This run uses the ASAP7 PDK with modified .lib files. The gates' delay, capacitance and power values were changed, so the results differ from those of the original ASAP7. The other PDK files (.lef, .gds, wire RC) are unchanged.

**src/rtl/packet_accumulator.sv**
```systemverilog
// Packet accumulator: sums operand beats through an 8-bit ripple adder and presents the
// packet total, sticky carry flag and saturating beat count on a valid/ready output.
module packet_accumulator #(
    parameter int WIDTH     = 8,
    parameter int CNT_WIDTH = 4,
    parameter bit SATURATE  = 1'b0
) (
    input  logic                 clk,
    input  logic                 rst_n,
    input  logic                 in_valid,
    output logic                 in_ready,
    input  logic [WIDTH-1:0]     in_data,
    input  logic                 in_last,
    output logic                 out_valid,
    input  logic                 out_ready,
    output logic [WIDTH-1:0]     out_data,
    output logic                 out_ovf,
    output logic [CNT_WIDTH-1:0] out_count
);

    typedef enum logic [0:0] {
        ACC = 1'b0,
        OUT = 1'b1
    } state_t;

    localparam logic [WIDTH-1:0]     ALL_ONES = {WIDTH{1'b1}};
    localparam logic [WIDTH-1:0]     ZERO_W   = {WIDTH{1'b0}};
    localparam logic [CNT_WIDTH-1:0] CNT_MAX  = {CNT_WIDTH{1'b1}};
    localparam logic [CNT_WIDTH-1:0] CNT_ZERO = {CNT_WIDTH{1'b0}};
    localparam logic [CNT_WIDTH-1:0] CNT_ONE  = {{(CNT_WIDTH-1){1'b0}}, 1'b1};

    // Bit-serial ripple add; the carry-out is recovered from the operand/sum MSBs instead.
    function automatic logic [WIDTH-1:0] ripple_add(input logic [WIDTH-1:0] a,
                                                     input logic [WIDTH-1:0] b);
        logic [WIDTH-1:0] s;
        logic             c;
        s = ZERO_W;
        c = 1'b0;
        for (int i = 0; i < WIDTH; i++) begin
            s[i] = a[i] ^ b[i] ^ c;
            c    = (a[i] & b[i]) | ((a[i] ^ b[i]) & c);
        end
        return s;
    endfunction

    state_t                 state_r, state_nxt_s;
    logic [WIDTH-1:0]       acc_r, acc_nxt_s;
    logic                   ovf_r, ovf_nxt_s;
    logic [CNT_WIDTH-1:0]   cnt_r, cnt_nxt_s;
    logic [WIDTH-1:0]       out_data_r, out_data_nxt_s;
    logic                   out_ovf_r, out_ovf_nxt_s;
    logic [CNT_WIDTH-1:0]   out_count_r, out_count_nxt_s;

    logic                   beat_s;
    logic [WIDTH-1:0]       add_s;
    logic                   co_s;
    logic [WIDTH-1:0]       sum_nxt_s;
    logic                   ovf_beat_s;
    logic [CNT_WIDTH-1:0]   cnt_beat_s;

    // Handshake outputs decode the state register only, so no input reaches them combinationally.
    assign in_ready  = (state_r == ACC);
    assign out_valid = (state_r == OUT);
    assign out_data  = out_data_r;
    assign out_ovf   = out_ovf_r;
    assign out_count = out_count_r;

    assign beat_s = in_valid & (state_r == ACC);

    // Per-beat arithmetic: sum, carry, clamp and saturating count for the accepted beat.
    always_comb begin
        add_s      = ripple_add(acc_r, in_data);
        co_s       = (acc_r[WIDTH-1] & in_data[WIDTH-1]) |
                     ((acc_r[WIDTH-1] ^ in_data[WIDTH-1]) & ~add_s[WIDTH-1]);
        ovf_beat_s = ovf_r | co_s;
        // A clamped accumulator is all-ones, so any later non-zero operand carries again.
        if (SATURATE && (co_s || ovf_r)) begin
            sum_nxt_s = ALL_ONES;
        end else begin
            sum_nxt_s = add_s;
        end
        if (cnt_r == CNT_MAX) begin
            cnt_beat_s = CNT_MAX;
        end else begin
            cnt_beat_s = cnt_r + CNT_ONE;
        end
    end

    // Next-state and next-register logic for the accumulate/present FSM.
    always_comb begin
        state_nxt_s     = state_r;
        acc_nxt_s       = acc_r;
        ovf_nxt_s       = ovf_r;
        cnt_nxt_s       = cnt_r;
        out_data_nxt_s  = out_data_r;
        out_ovf_nxt_s   = out_ovf_r;
        out_count_nxt_s = out_count_r;
        case (state_r)
            ACC: begin
                if (beat_s && in_last) begin
                    out_data_nxt_s  = sum_nxt_s;
                    out_ovf_nxt_s   = ovf_beat_s;
                    out_count_nxt_s = cnt_beat_s;
                    acc_nxt_s       = ZERO_W;
                    ovf_nxt_s       = 1'b0;
                    cnt_nxt_s       = CNT_ZERO;
                    state_nxt_s     = OUT;
                end else if (beat_s) begin
                    acc_nxt_s       = sum_nxt_s;
                    ovf_nxt_s       = ovf_beat_s;
                    cnt_nxt_s       = cnt_beat_s;
                    state_nxt_s     = ACC;
                end else begin
                    state_nxt_s     = ACC;
                end
            end
            OUT: begin
                if (out_ready) begin
                    state_nxt_s = ACC;
                end else begin
                    state_nxt_s = OUT;
                end
            end
            default: begin
                state_nxt_s = ACC;
            end
        endcase
    end

    // State and datapath registers with synchronous active-low reset.
    always_ff @(posedge clk) begin
        if (!rst_n) begin
            state_r     <= ACC;
            acc_r       <= ZERO_W;
            ovf_r       <= 1'b0;
            cnt_r       <= CNT_ZERO;
            out_data_r  <= ZERO_W;
            out_ovf_r   <= 1'b0;
            out_count_r <= CNT_ZERO;
        end else begin
            state_r     <= state_nxt_s;
            acc_r       <= acc_nxt_s;
            ovf_r       <= ovf_nxt_s;
            cnt_r       <= cnt_nxt_s;
            out_data_r  <= out_data_nxt_s;
            out_ovf_r   <= out_ovf_nxt_s;
            out_count_r <= out_count_nxt_s;
        end
    end

endmodule

```
**config.mk**
```make
export PLATFORM = asap7
export DESIGN_NAME = packet_accumulator
export DESIGN_NICKNAME = d
export VERILOG_FILES = /design/src/rtl/packet_accumulator.sv
export SDC_FILE = /design/constraint.sdc
export NUM_CORES = 1
export LEC_CHECK = 0
export ABC_CLOCK_PERIOD_IN_PS = 790
export BUFFER_PORTS_ARGS = -buffer_cell BUFx2_ASAP7_75t_R
export CAP_MARGIN = 20
export CORE_ASPECT_RATIO = 0.6
export CORE_MARGIN = 1
export CORE_UTILIZATION = 59
export CORNER = TC
export CTS_CLUSTER_SIZE = 16
export DETAILED_ROUTE_END_ITERATION = 8
export GPL_ROUTABILITY_DRIVEN = 0
export PLACE_DENSITY = 0.85
export SLEW_MARGIN = 20
export SYNTH_ARGS = -nofsm -noshare
export SYNTH_HDL_FRONTEND = slang
export SYNTH_SLANG_ARGS = --single-unit
export TC_NLDM_LIB_FILES = /design/modified/asap7sc7p5t_AO_RVT_TT_nldm_211120.lib /design/modified/asap7sc7p5t_INVBUF_RVT_TT_nldm_220122.lib /design/modified/asap7sc7p5t_OA_RVT_TT_nldm_211120.lib /design/modified/asap7sc7p5t_SIMPLE_RVT_TT_nldm_211120.lib /design/modified/asap7sc7p5t_SEQ_RVT_TT_nldm_220123.lib
export TNS_END_PERCENT = 10
```
**constraint.sdc**
```tcl
# times in ps, capacitances in fF
create_clock -name clk -period 790 [get_ports clk]
set_clock_uncertainty 10 [all_clocks]
set_input_delay 79 -clock clk [delete_from_list [all_inputs] [get_ports clk]]
set_output_delay 79 -clock clk [all_outputs]
set_load 5 [all_outputs]
```
**asap7_excerpts/config.mk**
```make
# Excerpt of asap7/config.mk
# A value set with ?= is a default, which the design's own settings replace.
export DONT_USE_CELLS          = *x1p*_ASAP7* *xp*_ASAP7*
export DONT_USE_CELLS          += SDF* ICG*
export MIN_ROUTING_LAYER       ?= M2
export MIN_CLK_ROUTING_LAYER   ?= M4
export MAX_ROUTING_LAYER       ?= M7
```
**asap7_excerpts/tech.lef**
```lef
# Excerpt of asap7/lef/asap7_tech_1x_201209.lef
LAYER M1
  TYPE ROUTING ;
  DIRECTION VERTICAL ;
  PITCH 0.036 ;
  WIDTH 0.018 ;
END M1
LAYER M2
  TYPE ROUTING ;
  DIRECTION HORIZONTAL ;
  WIDTH 0.018 ;
  PITCH 0.045 0.036 ;
END M2
LAYER M3
  TYPE ROUTING ;
  DIRECTION VERTICAL ;
  PITCH 0.036 ;
  WIDTH 0.018 ;
END M3
LAYER M4
  TYPE ROUTING ;
  DIRECTION HORIZONTAL ;
  PITCH 0.048 ;
  WIDTH 0.024 ;
END M4
LAYER M5
  TYPE ROUTING ;
  DIRECTION VERTICAL ;
  PITCH 0.048 ;
  WIDTH 0.024 ;
END M5
LAYER M6
  TYPE ROUTING ;
  DIRECTION HORIZONTAL ;
  PITCH 0.064 ;
  WIDTH 0.032 ;
END M6
LAYER M7
  TYPE ROUTING ;
  DIRECTION VERTICAL ;
  PITCH 0.064 ;
  WIDTH 0.032 ;
  TYPE ROUTING ;
  DIRECTION VERTICAL ;
END M7
# Excerpt of asap7/lef/asap7sc7p5t_28_R_1x_220121a.lef
SITE asap7sc7p5t
  CLASS CORE ;
  SIZE 0.054 BY 0.270 ;
END asap7sc7p5t
```
**asap7_excerpts/setRC.tcl**
```tcl
# Excerpt of asap7/setRC.tcl
# Resistance in kohm and capacitance in fF, per um of wire. Final timing uses extracted values instead.
set_layer_rc -layer M2 -resistance 4.62311E-02 -capacitance 1.84542E-01
set_layer_rc -layer M3 -resistance 3.63251E-02 -capacitance 1.53955E-01
set_layer_rc -layer M4 -resistance 2.03083E-02 -capacitance 1.89434E-01
set_layer_rc -layer M5 -resistance 1.93005E-02 -capacitance 1.71593E-01
set_layer_rc -layer M6 -resistance 1.18619E-02 -capacitance 1.76146E-01
set_layer_rc -layer M7 -resistance 1.25311E-02 -capacitance 1.47030E-01
set_wire_rc -signal -resistance 3.23151E-02 -capacitance 1.73323E-01
set_wire_rc -clock -resistance 5.13971E-02 -capacitance 1.44549E-01
```
**asap7_excerpts/modified/cells.lib**
```liberty
/* Modified .lib (not the original ASAP7 values) */
/* Excerpt of the modified library that the flow read. It holds, for a selection of cell families,
   the type with the most total area after synthesis of the first run. Some cells of the worst setup
   path after synthesis of the first run are included. Delay tables are given for some arcs of that
   path, cut to the rows and columns near its slews and loads. Of an arc's conditions, only those
   that set its delay on the path are kept. Further tables are examples, with their first few index
   points only. Units and nominal conditions, the same in each file, are given once. Other cells,
   attributes and tables are omitted. */
/* /design/modified/asap7sc7p5t_AO_RVT_TT_nldm_211120.lib (modified) */
library (asap7sc7p5t_AO_RVT_TT_nldm_211120) {
  delay_model : table_lookup;
  capacitive_load_unit (1,ff);
  leakage_power_unit : "1pW";
  time_unit : "1ps";
  voltage_unit : "1V";
  nom_voltage : 0.7;
  lu_table_template (delay_template_7x7_x1) {
    variable_1 : input_net_transition;
    variable_2 : total_output_net_capacitance;
  }
  cell (AO21x1_ASAP7_75t_R) {
    area : 0.08748;
    leakage_power () {
      value : 111.626;
    }
    pin (Y) {
      direction : output;
      function : "(A1 * A2) + (B)";
      max_capacitance : 46.08;
      timing () {
        related_pin : "A1";
        timing_sense : positive_unate;
        timing_type : combinational;
        cell_rise (delay_template_7x7_x1) {
          index_1 ("5, 10, 20");
          index_2 ("0.72, 1.44");
          values ( \
            "20.8673, 24.9631", \
            "22.2539, 26.3476", \
            "24.8009, 28.8989" \
          );
        }
      }
    }
    pin (A1) {
      direction : input;
      capacitance : 0.383657;
    }
    pin (A2) {
      direction : input;
      capacitance : 0.393314;
    }
    pin (B) {
      direction : input;
      capacitance : 0.393809;
    }
  }
}
/* /design/modified/asap7sc7p5t_INVBUF_RVT_TT_nldm_220122.lib (modified) */
library (asap7sc7p5t_INVBUF_RVT_TT_nldm_211120) {
  lu_table_template (delay_template_7x7_x1) {
    variable_1 : input_net_transition;
    variable_2 : total_output_net_capacitance;
  }
  power_lut_template (power_template_7x7_x1) {
    variable_1 : input_transition_time;
    variable_2 : total_output_net_capacitance;
  }
  cell (BUFx2_ASAP7_75t_R) {
    area : 0.0729;
    pin (Y) {
      direction : output;
      function : "A";
      max_capacitance : 92.16;
      timing () {
        related_pin : "A";
        timing_sense : positive_unate;
        timing_type : combinational;
        cell_rise (delay_template_7x7_x1) {
          index_1 ("5, 10");
          index_2 ("1.44, 2.88, 5.76");
          values ( \
            "22.4522, 26.8481, 34.7694", \
            "24.809, 29.1125, 37.179" \
          );
        }
      }
    }
    pin (A) {
      direction : input;
      capacitance : 0.496879;
    }
  }
  cell (BUFx6f_ASAP7_75t_R) {
    area : 0.1458;
    leakage_power () {
      value : 564.795;
    }
    pin (Y) {
      direction : output;
      function : "A";
      max_capacitance : 184.32;
    }
    pin (A) {
      direction : input;
      capacitance : 1.11867;
    }
  }
  cell (INVx1_ASAP7_75t_R) {
    area : 0.04374;
    leakage_power () {
      value : 46.0429;
    }
    pin (Y) {
      direction : output;
      function : "!A";
      max_capacitance : 46.08;
      timing () {
        related_pin : "A";
        timing_sense : negative_unate;
        timing_type : combinational;
        cell_fall (delay_template_7x7_x1) {
          index_1 ("20, 40");
          index_2 ("0.72, 1.44, 2.88");
          values ( \
            "13.8454, 18.3228, 25.2103", \
            "18.1785, 24.417, 33.679" \
          );
        }
      }
      internal_power () {
        related_pin : "A";
        rise_power (power_template_7x7_x1) {
          index_1 ("5, 10, 20");
          index_2 ("0.72, 1.44");
          values ( \
            "0.213974, 0.219572", \
            "0.204577, 0.209859", \
            "0.201282, 0.204621" \
          );
        }
      }
    }
    pin (A) {
      direction : input;
      capacitance : 0.570334;
    }
  }
}
/* /design/modified/asap7sc7p5t_OA_RVT_TT_nldm_211120.lib (modified) */
library (asap7sc7p5t_OA_RVT_TT_nldm_211120) {
  lu_table_template (delay_template_7x7_x1) {
    variable_1 : input_net_transition;
    variable_2 : total_output_net_capacitance;
  }
  power_lut_template (power_template_7x7_x1) {
    variable_1 : input_transition_time;
    variable_2 : total_output_net_capacitance;
  }
  cell (OA21x2_ASAP7_75t_R) {
    area : 0.10206;
    pin (Y) {
      direction : output;
      function : "(A1 * B) + (A2 * B)";
      max_capacitance : 92.16;
      timing () {
        related_pin : "A2";
        timing_sense : positive_unate;
        timing_type : combinational;
        cell_fall (delay_template_7x7_x1) {
          index_1 ("10, 20");
          index_2 ("1.44, 2.88, 5.76");
          values ( \
            "22.8526, 26.0053, 31.2159", \
            "25.7197, 28.8712, 34.0951" \
          );
        }
      }
    }
    pin (A1) {
      direction : input;
      capacitance : 0.382732;
    }
    pin (A2) {
      direction : input;
      capacitance : 0.403575;
    }
    pin (B) {
      direction : input;
      capacitance : 0.395131;
    }
  }
  cell (OAI22x1_ASAP7_75t_R) {
    area : 0.1458;
    leakage_power () {
      value : 193.538;
    }
    pin (Y) {
      direction : output;
      function : "(!A1 * !A2) + (!B1 * !B2)";
      max_capacitance : 46.08;
      internal_power () {
        related_pin : "B2";
        when : "(!A1 * A2 * !B1)";
        rise_power (power_template_7x7_x1) {
          index_1 ("5, 10, 20");
          index_2 ("0.72, 1.44");
          values ( \
            "0.704499, 0.706037", \
            "0.693347, 0.693616", \
            "0.683952, 0.687665" \
          );
        }
      }
    }
    pin (A1) {
      direction : input;
      capacitance : 0.738486;
    }
    pin (A2) {
      direction : input;
      capacitance : 0.833658;
    }
    pin (B1) {
      direction : input;
      capacitance : 0.675336;
    }
    pin (B2) {
      direction : input;
      capacitance : 0.774035;
    }
  }
}
/* /design/modified/asap7sc7p5t_SIMPLE_RVT_TT_nldm_211120.lib (modified) */
library (asap7sc7p5t_SIMPLE_RVT_TT_nldm_211120) {
  lu_table_template (delay_template_7x7_x1) {
    variable_1 : input_net_transition;
    variable_2 : total_output_net_capacitance;
  }
  cell (AND2x2_ASAP7_75t_R) {
    area : 0.08748;
    leakage_power () {
      value : 197.718;
    }
    pin (Y) {
      direction : output;
      function : "(A * B)";
      max_capacitance : 92.16;
      timing () {
        related_pin : "B";
        timing_sense : positive_unate;
        timing_type : combinational;
        cell_fall (delay_template_7x7_x1) {
          index_1 ("5, 10, 20");
          index_2 ("1.44, 2.88, 5.76");
          values ( \
            "18.0572, 20.997, 26.03", \
            "19.663, 22.619, 27.6493", \
            "23.1539, 26.0907, 31.1348" \
          );
        }
      }
    }
    pin (A) {
      direction : input;
      capacitance : 0.492993;
    }
    pin (B) {
      direction : input;
      capacitance : 0.536848;
    }
  }
  cell (FAx1_ASAP7_75t_R) {
    area : 0.20412;
    leakage_power () {
      value : 218.555;
    }
    pin (CON) {
      direction : output;
      function : "(!A * !B) + (!A * !CI) + (!B * !CI)";
      max_capacitance : 46.08;
      timing () {
        related_pin : "CI";
        timing_sense : negative_unate;
        timing_type : combinational;
        when : "(!A * B)";
        cell_rise (delay_template_7x7_x1) {
          index_1 ("5, 10, 20");
          index_2 ("0.72, 1.44, 2.88");
          values ( \
            "14.6381, 19.2435, 28.2661", \
            "15.8571, 20.4433, 29.4734", \
            "18.2413, 22.8964, 31.9142" \
          );
        }
      }
    }
    pin (SN) {
      direction : output;
      function : "(A * B * !CI) + (A * !B * CI) + (!A * B * CI) + (!A * !B * !CI)";
      max_capacitance : 46.08;
    }
    pin (A) {
      direction : input;
      capacitance : 1.38849;
    }
    pin (B) {
      direction : input;
      capacitance : 1.5175;
    }
    pin (CI) {
      direction : input;
      capacitance : 1.13579;
    }
  }
  cell (NAND2x1_ASAP7_75t_R) {
    area : 0.08748;
    leakage_power () {
      value : 139.59;
    }
    pin (Y) {
      direction : output;
      function : "(!A) + (!B)";
      max_capacitance : 46.08;
      timing () {
        related_pin : "A";
        timing_sense : negative_unate;
        timing_type : combinational;
        cell_rise (delay_template_7x7_x1) {
          index_1 ("5, 10");
          index_2 ("0.72, 1.44");
          values ( \
            "12.245, 15.7427", \
            "14.2691, 17.8817" \
          );
        }
      }
    }
    pin (A) {
      direction : input;
      capacitance : 0.742637;
    }
    pin (B) {
      direction : input;
      capacitance : 0.742748;
    }
  }
  cell (NOR2x1_ASAP7_75t_R) {
    area : 0.08748;
    leakage_power () {
      value : 65.6502;
    }
    pin (Y) {
      direction : output;
      function : "(!A * !B)";
      max_capacitance : 46.08;
      timing () {
        related_pin : "B";
        timing_sense : negative_unate;
        timing_type : combinational;
        cell_rise (delay_template_7x7_x1) {
          index_1 ("5, 10");
          index_2 ("0.72, 1.44");
          values ( \
            "9.78172, 13.2839", \
            "11.559, 15.148" \
          );
        }
      }
    }
    pin (A) {
      direction : input;
      capacitance : 0.911238;
    }
    pin (B) {
      direction : input;
      capacitance : 0.925634;
    }
  }
  cell (OR3x1_ASAP7_75t_R) {
    area : 0.08748;
    leakage_power () {
      value : 158.058;
    }
    pin (Y) {
      direction : output;
      function : "(A) + (B) + (C)";
      max_capacitance : 46.08;
      timing () {
        related_pin : "A";
        timing_sense : positive_unate;
        timing_type : combinational;
        cell_rise (delay_template_7x7_x1) {
          index_1 ("5, 10, 20");
          index_2 ("0.72, 1.44");
          values ( \
            "17.8283, 21.9291", \
            "20.0737, 24.1668", \
            "23.9262, 28.0292" \
          );
        }
      }
    }
    pin (A) {
      direction : input;
      capacitance : 0.414056;
    }
    pin (B) {
      direction : input;
      capacitance : 0.387143;
    }
    pin (C) {
      direction : input;
      capacitance : 0.387344;
    }
  }
  cell (XNOR2x2_ASAP7_75t_R) {
    area : 0.16038;
    pin (Y) {
      direction : output;
      function : "(A * B) + (!A * !B)";
      max_capacitance : 92.16;
      timing () {
        related_pin : "B";
        timing_sense : negative_unate;
        timing_type : combinational;
        when : "!A";
        cell_fall (delay_template_7x7_x1) {
          index_1 ("10, 20, 40, 80");
          index_2 ("1.44, 2.88");
          values ( \
            "38.106, 41.98", \
            "40.9149, 44.8148", \
            "45.1131, 49.0079", \
            "51.1365, 55.0031" \
          );
        }
      }
    }
    pin (A) {
      direction : input;
      capacitance : 0.836483;
    }
    pin (B) {
      direction : input;
      capacitance : 0.808699;
    }
  }
  cell (XOR2x2_ASAP7_75t_R) {
    area : 0.16038;
    leakage_power () {
      value : 186.65;
    }
    pin (Y) {
      direction : output;
      function : "(A * !B) + (!A * B)";
      max_capacitance : 92.16;
    }
    pin (A) {
      direction : input;
      capacitance : 0.79192;
    }
    pin (B) {
      direction : input;
      capacitance : 0.835947;
    }
  }
}
/* /design/modified/asap7sc7p5t_SEQ_RVT_TT_nldm_220123.lib (modified) */
library (asap7sc7p5t_SEQ_RVT_TT_nldm_220123) {
  lu_table_template (delay_template_7x7) {
    variable_1 : input_net_transition;
    variable_2 : total_output_net_capacitance;
  }
  power_lut_template (passive_power_template_7x1) {
    variable_1 : input_transition_time;
  }
  cell (DFFHQNx1_ASAP7_75t_R) {
    area : 0.2916;
    leakage_power () {
      value : 199.871;
    }
    pin (QN) {
      direction : output;
      function : "IQN";
      max_capacitance : 46.08;
      timing () {
        related_pin : "CLK";
        timing_sense : non_unate;
        timing_type : rising_edge;
        cell_rise (delay_template_7x7) {
          index_1 ("5, 10");
          index_2 ("0.72, 1.44");
          values ( \
            "37.9773, 41.9244", \
            "39.3752, 43.3267" \
          );
        }
      }
    }
    pin (CLK) {
      direction : input;
      capacitance : 0.455747;
      internal_power () {
        when : "(!D * !QN)";
        fall_power (passive_power_template_7x1) {
          index_1 ("5, 10, 20");
          values ( \
            "1.06734, 1.06095, 1.04998" \
          );
        }
      }
    }
    pin (D) {
      direction : input;
      capacitance : 0.536469;
    }
    ff (IQN,IQNN) {
      clocked_on : "CLK";
      next_state : "!D";
    }
  }
}
```
The following results are with the modified .lib, not the original.
### After elaboration in Yosys (flattened, before gate mapping)

Index checks and enable logic that the tools add are counted.

* output and inout port bits: 15
* flip-flop bits (word level): 27
* bits of input ports: 13
* logic and storage cells: 64

* muxes and demuxes: 10
* reduce and logical (&&, ||, !) cells: 4
* $add $sub $neg: 1
* equal/unequal tests: 1
* bitwise gates (word level): 41

Operators by type and width (count)
* 1-bit bitwise AND: 16
* 8-bit two-way mux: 2
* 1-bit bitwise XOR: 15
* 4-bit two-way mux: 3
* 1-bit OR: 8
* 4-bit by 1-bit adder with 4-bit output (second input constant): 1
* 4-bit == test (second input constant): 1
* 1-bit two-way mux: 4
* 2-bit AND reduction: 2
* 1-bit inverter: 2
* 1-bit one-hot mux with 2 select lines: 1
* 2-bit nonzero test: 1
* 1-bit logical AND: 1

### Depth between registers and ports, before layout

Gate-level depths: netlist of the first run.

* word-level depth: 20
* gate-level depth with buffers: 18
* gate-level depth less buffers: 17

### Worst setup path after synthesis of the first run

No wires, ideal clock.

* path type: input to register
* start point: in in_data[0]
* end point: reg acc_r[7]
* slack: 355.2 ps
* path buffers: 1
* setup time: 15.0 ps
* arrival time: 409.9 ps
* stages on the path: 17
* required time: 765.0 ps
* cell sequence: AND2x2 FAx1 INVx1 FAx1 INVx1 FAx1 INVx1 FAx1 INVx1 FAx1 INVx1 FAx1 XNOR2x2 OA21x2 NOR2x1 OA21x2 BUFx2

* longest elaborated chain between the ends: 16

RTL lines
* start: declaration: RTL line 12 `input logic [WIDTH-1:0] in_data,`
* 1-bit bitwise AND (2 in a row): RTL line 41 `c = (a[i] & b[i]) | ((a[i] ^ b[i]) & c);`
* 1-bit OR: RTL line 41
* 1-bit bitwise AND: RTL line 41
* 1-bit OR: RTL line 41
* 1-bit bitwise AND: RTL line 41
* 1-bit OR: RTL line 41
* 1-bit bitwise AND: RTL line 41
* 1-bit OR: RTL line 41
* 1-bit bitwise AND: RTL line 41
* 1-bit OR: RTL line 41
* 1-bit bitwise AND: RTL line 41
* 1-bit OR: RTL line 41
* 1-bit bitwise XOR: RTL line 40 `s[i] = a[i] ^ b[i] ^ c;`
* 8-bit two-way mux: RTL line 108 `end else if (beat_s) begin`
* 8-bit two-way mux: RTL line 100 `if (beat_s && in_last) begin`
* end signal: assignment: RTL line 142 `acc_r <= acc_nxt_s;`
* end: declaration: RTL line 47 `logic [WIDTH-1:0] acc_r, acc_nxt_s;`

Every way passes these cells. The select of a mux whose other input is x is not followed.
A chain may end at the register's enable or synchronous reset.

### Worst setup path in the final report of the first run

* start point: reg acc_r[0]
* end point: reg acc_r[7]

* longest elaborated chain between the ends: 16

RTL lines (RTL line)
* 1-bit bitwise AND (2 in a row): 41
* 1-bit OR: 41
* 1-bit bitwise AND: 41
* 1-bit OR: 41
* 1-bit bitwise AND: 41
* 1-bit OR: 41
* 1-bit bitwise AND: 41
* 1-bit OR: 41
* 1-bit bitwise AND: 41
* 1-bit OR: 41
* 1-bit bitwise AND: 41
* 1-bit OR: 41
* 1-bit bitwise XOR: 40
* 8-bit two-way mux: 108
* 8-bit two-way mux: 100

Every way passes these cells. The select of a mux whose other input is x is not followed.

### Use of the excerpt's cells after synthesis of the first run

Cells by type
* DFFHQNx1: count 27, area 7.873 um^2
* OAI22x1: count 14, area 2.041 um^2
* INVx1: count 30, area 1.312 um^2
* FAx1: count 6, area 1.225 um^2
* OA21x2: count 12, area 1.225 um^2
* NOR2x1: count 10, area 0.875 um^2
* OR3x1: count 8, area 0.700 um^2
* BUFx6f: count 4, area 0.583 um^2
* AND2x2: count 6, area 0.525 um^2
* AO21x1: count 4, area 0.350 um^2
* XOR2x2: count 2, area 0.321 um^2
* BUFx2: count 4, area 0.292 um^2
* NAND2x1: count 3, area 0.262 um^2
* XNOR2x2: count 1, area 0.160 um^2
* types not in the excerpt (10): count 14, area 1.502 um^2
* all cells: count 145, area 19.246 um^2

### Cell delays on the worst setup path before layout of the first run

No wires, ideal clock.

* path type: input to register
* input arrival: 79.0 ps

Arcs
* AND2x2: timing arc B->Y, transitions fall->fall, input transition 0.0 ps, fanout 1, load capacitance 1.14 fF, cell delay 15.8 ps
* FAx1: timing arc CI->CON, transitions fall->rise, input transition 8.6 ps, fanout 1, load capacitance 0.57 fF, cell delay 14.6 ps
* INVx1: timing arc A->Y, transitions rise->fall, input transition 25.5 ps, fanout 1, load capacitance 1.14 fF, cell delay 17.9 ps
* FAx1: timing arc CI->CON, transitions fall->rise, input transition 19.2 ps, fanout 1, load capacitance 0.57 fF, cell delay 17.1 ps
* INVx1: timing arc A->Y, transitions rise->fall, input transition 26.4 ps, fanout 1, load capacitance 1.14 fF, cell delay 18.1 ps
* FAx1: timing arc CI->CON, transitions fall->rise, input transition 19.5 ps, fanout 1, load capacitance 0.57 fF, cell delay 17.1 ps
* INVx1: timing arc A->Y, transitions rise->fall, input transition 26.4 ps, fanout 1, load capacitance 1.14 fF, cell delay 18.2 ps
* FAx1: timing arc CI->CON, transitions fall->rise, input transition 19.5 ps, fanout 1, load capacitance 0.57 fF, cell delay 17.1 ps
* INVx1: timing arc A->Y, transitions rise->fall, input transition 26.4 ps, fanout 1, load capacitance 1.14 fF, cell delay 18.2 ps
* FAx1: timing arc CI->CON, transitions fall->rise, input transition 19.5 ps, fanout 1, load capacitance 0.57 fF, cell delay 17.1 ps
* INVx1: timing arc A->Y, transitions rise->fall, input transition 26.4 ps, fanout 1, load capacitance 1.14 fF, cell delay 18.2 ps
* FAx1: timing arc CI->CON, transitions fall->rise, input transition 19.5 ps, fanout 2, load capacitance 1.54 fF, cell delay 23.4 ps
* XNOR2x2: timing arc B->Y, transitions rise->fall, input transition 37.3 ps, fanout 3, load capacitance 1.80 fF, cell delay 45.5 ps
* OA21x2: timing arc A2->Y, transitions fall->fall, input transition 14.1 ps, fanout 1, load capacitance 0.92 fF, cell delay 22.9 ps
* NOR2x1: timing arc B->Y, transitions fall->rise, input transition 8.8 ps, fanout 1, load capacitance 0.38 fF, cell delay 9.4 ps
* OA21x2: timing arc A1->Y, transitions rise->rise, input transition 13.1 ps, fanout 1, load capacitance 0.50 fF, cell delay 19.3 ps
* BUFx2: timing arc A->Y, transitions rise->rise, input transition 7.6 ps, fanout 1, load capacitance 0.54 fF, cell delay 20.9 ps

* arrival time: 409.9 ps
* required time: 765.0 ps
* slack: 355.2 ps

The following results are with the modified .lib, not the original.
==> results of run 1 <==
cell families after synthesis:
family	after synthesis	synth area share, %
buf+inv	40	12.2
flops	27	40.9
simple gates	33	15.5
compound gates	35	21.8
xor+xnor	3	2.50
fa+ha+maj	7	7.05
routing by layer:
metal	vias to the layer above	routed length [um]	part of all wire, %
M6	0	0	0
M3	90	129	42
M1	494	-	-
M2	637	121	39
M7	-	0	0
M5	0	10	3.2
M4	18	48	16
worst max-delay path, stage by stage, from the launching register on:
cell and delay (ps):
DFFHQNx1 56, INVx1 17, AND2x2 23, FAx1 15, INVx1 19, FAx1 18, INVx1 19, FAx1 18
INVx1 19, FAx1 19, INVx1 19, FAx1 18, INVx1 19, FAx1 24, XNOR2x2 46, OA21x2 24
NOR2x1 11, OA21x2 21
cell type report:
type	count	area, sq um	area share, %
multi-input combinational	78	9.03	41.2
sequential	27	7.87	35.9
timing repair buffer	27	1.97	8.98
tap	32	0.933	4.26
clock buffer	4	0.656	2.99
inverter	32	1.47	6.72
per-stage QoR:
step                      instances  setup WS (ps)  area, sq um  total power, uW  hold slack (ps)
after floorplan                 145            355         19.2              102             28.9
after global placement          196            336         21.3              105             30.0
after detailed placement        196            323         21.3              106             30.4
after CTS                       200            362         21.9              143             26.3
after global routing            200            341         21.9              145             24.3
final                           200            365         21.9              142             27.6
cell usage after synthesis:
master    instances
INVx1            30
DFFHQNx1         27
OAI22x1          14
OA21x2           12
NOR2x1           10
OR3x1             8
AND2x2            6
FAx1              6
AO21x1            4
BUFx2             4
BUFx6f            4
OAI21x1           4
NAND2x1           3
AND4x1            2
XOR2x2            2
AND3x1            1
AO32x1            1
INVx3             1
INVx4             1
MAJx2             1
NAND2x2           1
OR2x2             1
OR3x2             1
XNOR2x2           1
sequential cells by signal (all words and copies together), names as in the netlist:
register	count
cnt_r	4
out_valid	1
ovf_r	1
out_data	8
acc_r	8
out_count	4
out_ovf	1
where the power goes:
part	internal, uW	switching, uW	total [uW]
clock network	28.2	11.9	40.0
registers	80.0	1.40	81.4
logic	11.7	9.20	21.0
worst max-delay path by stage:
stage / cells past startpoint / startpoint / slack [ps] / endpoint
finish: 17 / acc_r[0] / 365 / acc_r[7]
floorplan: 17 / in_data[0] / 355 / acc_r[7]
detailed placement: 17 / in_data[0] / 323 / acc_r[7]
CTS: 17 / acc_r[0] / 362 / acc_r[7]
global placement: 16 / in_data[0] / 336 / acc_r[6]
global route: 17 / acc_r[0] / 341 / acc_r[7]
==> key figures, run 1 <==
Logic synthesis
  • Synth Register Bits: 27
  • Register area share after synthesis: 40.9%
  • Syn Nets: 164
  • Synthesized area: 19.2 sq um
  • Mapped Cells: 145
  • Synth warn: 1
  • Distinct cell type count of the synthesized netlist: 24
  • Cell taking the most area after synthesis: DFFHQNx1
  • Area contributors post-synth: DFFHQNx1, OAI22x1, INVx1, FAx1, OA21x2
  • Area share of the largest cell type after synthesis: 40.9%
  • Syn Area/Cell: 0.133 sq um

Detailed routing
  • WL/cell: 1.55 um
  • DRT Pass-1 Iters: 4
  • Drt drc: 0
  • Vias per inst: 6.20
  • Routed Antenna Nets: 0
  • DRT Wirelength: 309 um
  • Vias: 1239
  • Drt first-iter violations: 13

Layout
  • Final core occ: 69.1%
  • Filler Cell Count: 164
  • N_diodes: 0
  • Most frequent cells in the layout: INVx1, BUFx2, DFFHQNx1
  • Final nets: 188
  • Area added between synthesis and finish: 13.9%
  • Share of layout cells above drive strength 1: 34.5%

Clock network
  • Number of hold buffers added after cts: 0
  • Cts bufs inserted: 3
  • Clk sinks: 27
  • Later-pin clock latency in the skew report: 68 ps
  • Clock Tree Buf Depth: 2
  • Clk root buf: BUFx2
  • Post-cts resize count: 0
  • Maximum level of the CTS H-tree: 1
  • Reg clk slew, reported paths: 56 ps
  • Post-CTS Setup Repair Bufs: 0
  • CTS tree: built

Global routing
  • First-pass GRT wire length: 534 um
  • Largest net degree at the start of global routing: 17
  • M2 Resource Use GR: 16.4%
  • Grt peak-use layer: M2
  • Total congestion overflow: 0
  • Total GRT Usage: 6.99%
  • Number of global-route vias before repair: 1221
  • M3 global-route usage: 12.5%
  • GR Util M4: 3.67%

Setup path
  • Flop2flop setup slack: 365 ps
  • Worst R2R Start: acc_r[0]
  • CP max FO: 3
  • Worst r2r dst: acc_r[7]
  • CP Data Required Time: 839 ps
  • Worst path arrival time: 474 ps
  • Worst-case reg-to-reg path depth: 17
  • CP endpoint kind: flip-flop
  • CP startpoint kind: flip-flop
  • Crit path kind: reg -> reg

Floorplan
  • Die W: 9.37 um
  • Ports: 28
  • Die ar.: 60.2 sq um
  • Vert. Die Dim: 6.42 um
  • Initial Util: 60.7%
  • Site Rows: 16
  • Core area: 31.7 sq um

Placed design
  • Hpwl dp: 258 um
  • Port Buffers: 27

Hold path
  • Hold path depth: 3
  • Hold crit path type: in -> reg
  • Hold EP: out_valid
  • Beginning of the worst hold path: out_ready

Job
  • Max-cap violations: 0

Power and ir drop
  • VDD IR max: 1970 uV
  • Static leakage: 0.0203 uW
  • P per Cell Area: 6490 nW/um^2

STA
  • Fmax: 2.35 GHz
  • Final Cycle Share: 53.8%
  • Worst relative slew slack: 52.0%
  • Final setup fails: 0
  • Fin. max-slew vios: 0
  • Fin crit period: 425 ps
  • Fin Setup TNS: 0 ps
  • Least-Margin Pin Slew: 154 ps
  • RSZ-0062 raised after global routing: false
  • Final hold vios: 0

Outcome
  • Status: completed
No activity file was read; power rests on OpenSTA's default activity.
==> run 2: changes to the inputs <==
- ABC_AREA: not set -> 1
- ABC_CLOCK_PERIOD_IN_PS: 790 -> 420
- CORE_UTILIZATION: 59 -> 56
- PLACE_DENSITY: 0.85 -> 0.81
- clock period: 790 -> 420 ps (I/O delays scaled with it)
The following results are with the modified .lib, not the original.
==> run 2 against run 1 <==
  * Clock power fell by 4%
  * Global-route usage fell by 0.44 points
  * Die area rose by 10%
  * Synthesized cell count rose by 9.7%
  * Cell area rose by 7.8%
  * Non-clock buffer count rose by 9
  * Via count rose by 6.1%
  * Count of clock-buffer cells in the layout did not move
  * Combinational power rose by 99%
  * Synthesized area rose by 7.9%
  * Largest power group unchanged
==> key figures, run 2 <==
Logic synthesis
  • Share of synthesized registers carrying an async set or reset: 0%
  • Area contributors post-synth: DFFHQNx1, NOR2x1, OAI22x1, INVx1, FAx1
  • Dominant synthesized flop cell: DFFHQNx1
  • Most numerous cell in the Yosys netlist: INVx1
  • Register area share after synthesis: 37.9%
  • Area share of the largest cell type after synthesis: 37.9%
  • Cell taking the most area after synthesis: DFFHQNx1
  • Distinct cell type count of the synthesized netlist: 24
  • Synth warn: 1
  • Syn Area/Cell: 0.131 sq um
  • Mapped Cells: 159
  • Commonest cells in the netlist: INVx1, DFFHQNx1, NOR2x1
  • Syn Nets: 178
  • Synthesized area: 20.8 sq um
  • Synth Register Bits: 27

Detailed routing
  • Routed Antenna Nets: 0
  • DRT Wirelength: 324 um
  • M4 WL: 21 um
  • Drt drc: 0
  • Vias: 1315
  • M3 routed WL: 150 um
  • Vias per inst: 5.90
  • Drt first-iter violations: 14
  • Wl on M2: 138 um
  • WL/cell: 1.45 um
  • DRT Pass-1 Iters: 2

Clock network
  • CTS tree: built
  • Reg clk slew, reported paths: 57 ps
  • Later-pin clock latency in the skew report: 68 ps
  • Clock Tree Buf Depth: 2
  • Clk sinks: 27
  • Clk root buf: BUFx2
  • Cts bufs inserted: 3
  • Maximum level of the CTS H-tree: 1

Placed design
  • Hpwl dp: 248 um
  • Post-DP Area: 22.7 sq um
  • Port Buffers: 27

Outcome
  • Status: completed

Global routing
  • Total GRT Usage: 6.55%
  • First-pass GRT wire length: 557 um
  • Largest net degree at the start of global routing: 15
  • Total congestion overflow: 0
  • Number of global-route vias before repair: 1322

STA
  • Fin Setup TNS: 0 ps
  • RSZ-0062 raised after global routing: false
  • Worst relative slew slack: 74.1%
  • Final setup fails: 0
  • Final Cycle Share: 94.1%
  • Fmax: 2.53 GHz
  • Fin. max-slew vios: 0
  • Final hold vios: 0
  • Fin crit period: 395 ps
  • Least-Margin Pin Slew: 82.9 ps

Layout
  • Final nets: 209
  • N_diodes: 0
  • Most frequent cells in the layout: BUFx2, INVx1, DFFHQNx1
  • Share of layout cells above drive strength 1: 33.3%
  • Commonest non-fill, non-tap cell in the layout: BUFx2
  • Filler Cell Count: 186
  • Area added between synthesis and finish: 13.8%
  • Final core occ: 65.8%
  • Post-route design area: 23.6 sq um

Setup path
  • CP endpoint kind: flip-flop
  • Most common cell on crit path: INVx1
  • Slowest stage delay, CP: 59 ps
  • Crit path kind: reg -> reg
  • CP Data Required Time: 478 ps
  • CP max FO: 4
  • Crit-path slowest cell: DFFHQNx1
  • Worst path arrival time: 453 ps
  • CP startpoint kind: flip-flop
  • Critical path cell sequence: NOR2x1, FAx1, INVx1, FAx1, INVx1, FAx1, INVx1, FAx1, INVx1, FAx1, INVx1, FAx1, INVx1, OAI21x1, INVx1, NOR2x1, OAI22x1

Floorplan
  • Core area: 35.9 sq um
  • Die W: 9.86 um
  • Site Rows: 17
  • Die ar.: 66.3 sq um
  • Initial Util: 57.8%
  • Vert. Die Dim: 6.72 um
  • Ports: 28

Job
  • Max-cap violations: 0

Power and ir drop
  • P per Cell Area: 9870 nW/um^2
  • VDD IR max: 2720 uV
  • Static leakage: 0.0203 uW

Hold path
  • Hold crit path type: in -> reg
==> run 2: per-stage QoR <==
step | hold slack (ps) | setup slack, ps | cells | total power, uW
after detailed placement | 30.9 | 2.14 | 210 | 199
after global placement | 30.8 | 9.87 | 210 | 198
after floorplan | 29.5 | 42.2 | 159 | 193
final | 3.15 | 25.0 | 223 | 233
after global routing | 4.45 | 0.360 | 223 | 237
after CTS | 0.838 | 25.8 | 221 | 233
==> run 2: worst max-delay path, delay by kind of cell, from the launching register on <==
kind / cells / cell delay, ps
compound gates: 2 / 22
flops: 1 / 59
fa+ha+maj: 6 / 127
simple gates: 2 / 37
buf+inv: 7 / 138
==> run 2: per-layer routing <==
layer,vias to the layer above,GRT usage [%],share of wire (%)
M2,720,14.3,43
M1,531,-,-
M5,0,2.08,4.3
M4,18,3.06,6.5
M7,-,0,0
M3,46,12.6,46
M6,0,0,0
==> run 2: kinds of logic (layout without fill, tap and decap cells) <==
logic type	Yosys count	count (layout)	synth area share (%)
compound gates	41	41	24.3
simple gates	31	31	14.6
xor+xnor	5	5	3.86
fa+ha+maj	6	6	5.89
flops	27	27	37.9
buf+inv	49	79	13.5
==> run 2: cell type report <==
cell class              instances  area, sq um  share of cell area [%]
repair buffers                 36         2.64                    11.2
flip-flops and latches         27         7.87                    33.3
well taps                      34        0.991                    4.19
clock buffers                   4        0.292                    1.23
multi-input cells              83         10.1                    42.7
inverters                      39         1.75                    7.40
==> run 2: what timing repair did <==
item	CTS	global route
resized for setup	0	0
hold buffers	7	1
endpoints found under the hold margin	7	1
setup buffers	0	1
setup endpoints to repair	0	1
==> run 2: final timing paths <==
path / slack, ps / start / to / cells past startpoint
worst max-delay path: 25 / acc_r[0] / out_ovf / 17
worst min-delay path: 3 / rst_n / out_valid / 2
worst max register to register: 25 / acc_r[0] / out_ovf / 17
worst min register to register: 30 / out_count[0] / out_count[0] / 1
==> run 2: power by group <==
group          switching [uW]  leakage (uW)  internal, uW
sequential               2.76       0.00520           150
clock                    22.0      0.000377          16.6
combinational            18.6        0.0147          23.1
==> run 3: changes to the inputs <==
- ABC_AREA: 1 -> not set
- CORE_UTILIZATION: 56 -> 55
- PLACE_DENSITY: 0.81 -> 0.8
The following results are with the modified .lib, not the original.
==> run 3 against run 2 <==
  * Highest routed layer unchanged
  * The flow now finishes with violations (setup timing)
  * Total power is 17% higher
  * Largest cell class unchanged
  * Count of clock-buffer cells in the layout stayed put
  * Sequential power hardly changed
==> key figures, run 3 (synthesized netlist as in run 1, its figures left out) <==
Outcome
  • Status: finished with violations
  • Failing checks: setup timing

STA
  • Final setup fails: 1
  • Min Hold Slack: 11.0 ps
  • Fin crit period: 426 ps
  • Final Cycle Share: 101%
  • Least-Margin Pin Slew: 157 ps
  • Fmax: 2.35 GHz
  • Worst relative slew slack: 51.0%
  • Final hold vios: 0
  • Fin. max-slew vios: 0
  • RSZ-0062 raised after global routing: true
  • Final WS setup: -5.78 ps

Power and ir drop
  • VDD IR max: 4260 uV
  • P per Cell Area: 12000 nW/um^2
  • Static leakage: 0.0215 uW

Floorplan
  • Vert. Die Dim: 6.58 um
  • Site Rows: 16
  • Core area: 32.7 sq um
  • Ports: 28
  • Initial Util: 58.9%
  • Die W: 9.64 um
  • Die ar.: 63.4 sq um

Detailed routing
  • DRT Pass-1 Iters: 4
  • Routed Antenna Nets: 0
  • Vias per inst: 5.94
  • Drt drc: 0
  • M4 WL: 43 um
  • Wl on M2: 125 um
  • WL/cell: 1.56 um
  • Drt first-iter violations: 24
  • DRT Wirelength: 327 um
  • Vias: 1247
  • M3 routed WL: 149 um

Setup path
  • Most common cell on crit path: FAx1
  • Crit path kind: reg -> reg
  • CP max FO: 3
  • Crit. Startpoint: acc_r[0]
  • Worst R2R Start: acc_r[0]
  • CP endpoint kind: flip-flop
  • Worst path arrival time: 476 ps
  • Crit-path leading delay family: adder cells
  • CP startpoint kind: flip-flop
  • Slowest stage delay, CP: 58 ps
  • Crit-path slowest cell: DFFHQNx1
  • CP Data Required Time: 470 ps
  • Critical path cell sequence: INVx2, AND2x2, FAx1, INVx1, FAx1, INVx1, FAx1, INVx1, FAx1, INVx1, FAx1, INVx1, FAx1, XNOR2x2, OA21x2, NOR2x1, OA21x2
  • CP bufs+invs: 6

Layout
  • Filler Cell Count: 167
  • Final nets: 198
  • Most frequent cells in the layout: BUFx2, INVx1, DFFHQNx1
  • Area added between synthesis and finish: 18.0%
  • N_diodes: 0
  • Commonest non-fill, non-tap cell in the layout: BUFx2
  • Share of layout cells above drive strength 1: 38.8%
  • Layout Cells excl Fill: 210

Global routing
  • Total GRT Usage: 7.09%
  • First-pass GRT wire length: 561 um
  • Number of global-route vias before repair: 1238
  • Total congestion overflow: 0
  • Largest net degree at the start of global routing: 17

Clock network
  • Maximum level of the CTS H-tree: 1
  • Clock Tree Buf Depth: 2
  • CTS tree: built
  • Clk root buf: BUFx2
  • Reg clk slew, reported paths: 58 ps
  • Cts bufs inserted: 3
  • Later-pin clock latency in the skew report: 69 ps
  • Clk sinks: 27

Hold path
  • Hold crit path type: in -> reg
  • Beginning of the worst hold path: out_ready

Job
  • Max-cap violations: 0

Placed design
  • Port Buffers: 27
  • Cells after DPL: 198
  • Hpwl dp: 258 um
-- run 3: cell types whose count changed in the layout (fill, tap and decap cells not counted), sizes merged, moves of 2 or more --
cell   previous run  this run
OAI22            12        14
XOR2              4         2
INV              39        32
AND4              0         2
NOR2             20        10
OR3               0         9
AND2              4         6
OA21              7        12
OAI21            10         4
AOI21             5         0
NAND2             6         4
-- run 3: cell type report --
class / instances / area, sq um / share of cell area, %
Multi-Input combinational cell: 78 / 9.03 / 39.7
Tap cell: 32 / 0.933 / 4.11
Inverter: 32 / 1.49 / 6.55
Timing Repair Buffer: 37 / 2.74 / 12.1
Sequential cell: 27 / 7.87 / 34.7
Clock buffer: 4 / 0.656 / 2.89
-- run 3: path summary, 6_finish.rpt --
path | endpoint | slack, ps | cells past startpoint
worst max-delay path | acc_r[7] | -6 | 17
worst max register to register | acc_r[7] | -6 | 17
worst min-delay path | out_valid | 11 | 4
worst min register to register | out_count[2] | 29 | 1
-- run 3: what timing repair did --
action,4_1_cts,5_1_grt
hold endpoints to repair,10,0
hold buffers,7,0
pin swaps,0,1
resized for setup,1,0
endpoints found under the setup margin,2,3
setup buffers,0,1
-- run 3: tightest hold or removal path: stages --
cell     delay, ps
BUFx2           17
BUFx2           21
OR3x1           18
NAND2x1          9
-- run 3: through the flow --
step / util (%) / setup WS, ps / area, sq um / TNS, ps / power, uW
6_report: 69.6 / -5.78 / 22.7 / -5.78 / 272
5_1_grt: 69.6 / -29.5 / 22.7 / -66.2 / 277
4_1_cts: 69.3 / -10.6 / 22.6 / -10.6 / 272
3_5_place_dp: 65.7 / -0.960 / 21.4 / -0.960 / 201
3_3_place_gp: 65.7 / 10.5 / 21.4 / 0 / 200
2_1_floorplan: - / -0.336 / 19.2 / -0.336 / 192
-- run 3: power by group --
group	switching, uW	total [uW]	internal [uW]	leakage, uW
Sequential	2.61	153	150	0.00520
Combinational	17.9	42.9	25.0	0.0150
Clock	23.1	76.1	53.0	0.00127
Total	43.6	272	228	0.0215
-- run 3: layer usage --
metal | part of all wire, % | track usage (%)
M3 | 46 | 13.7
M4 | 13 | 3.53
M2 | 38 | 16.1
M6 | 0 | 0
M5 | 2.4 | 1.27
M7 | 0 | 0
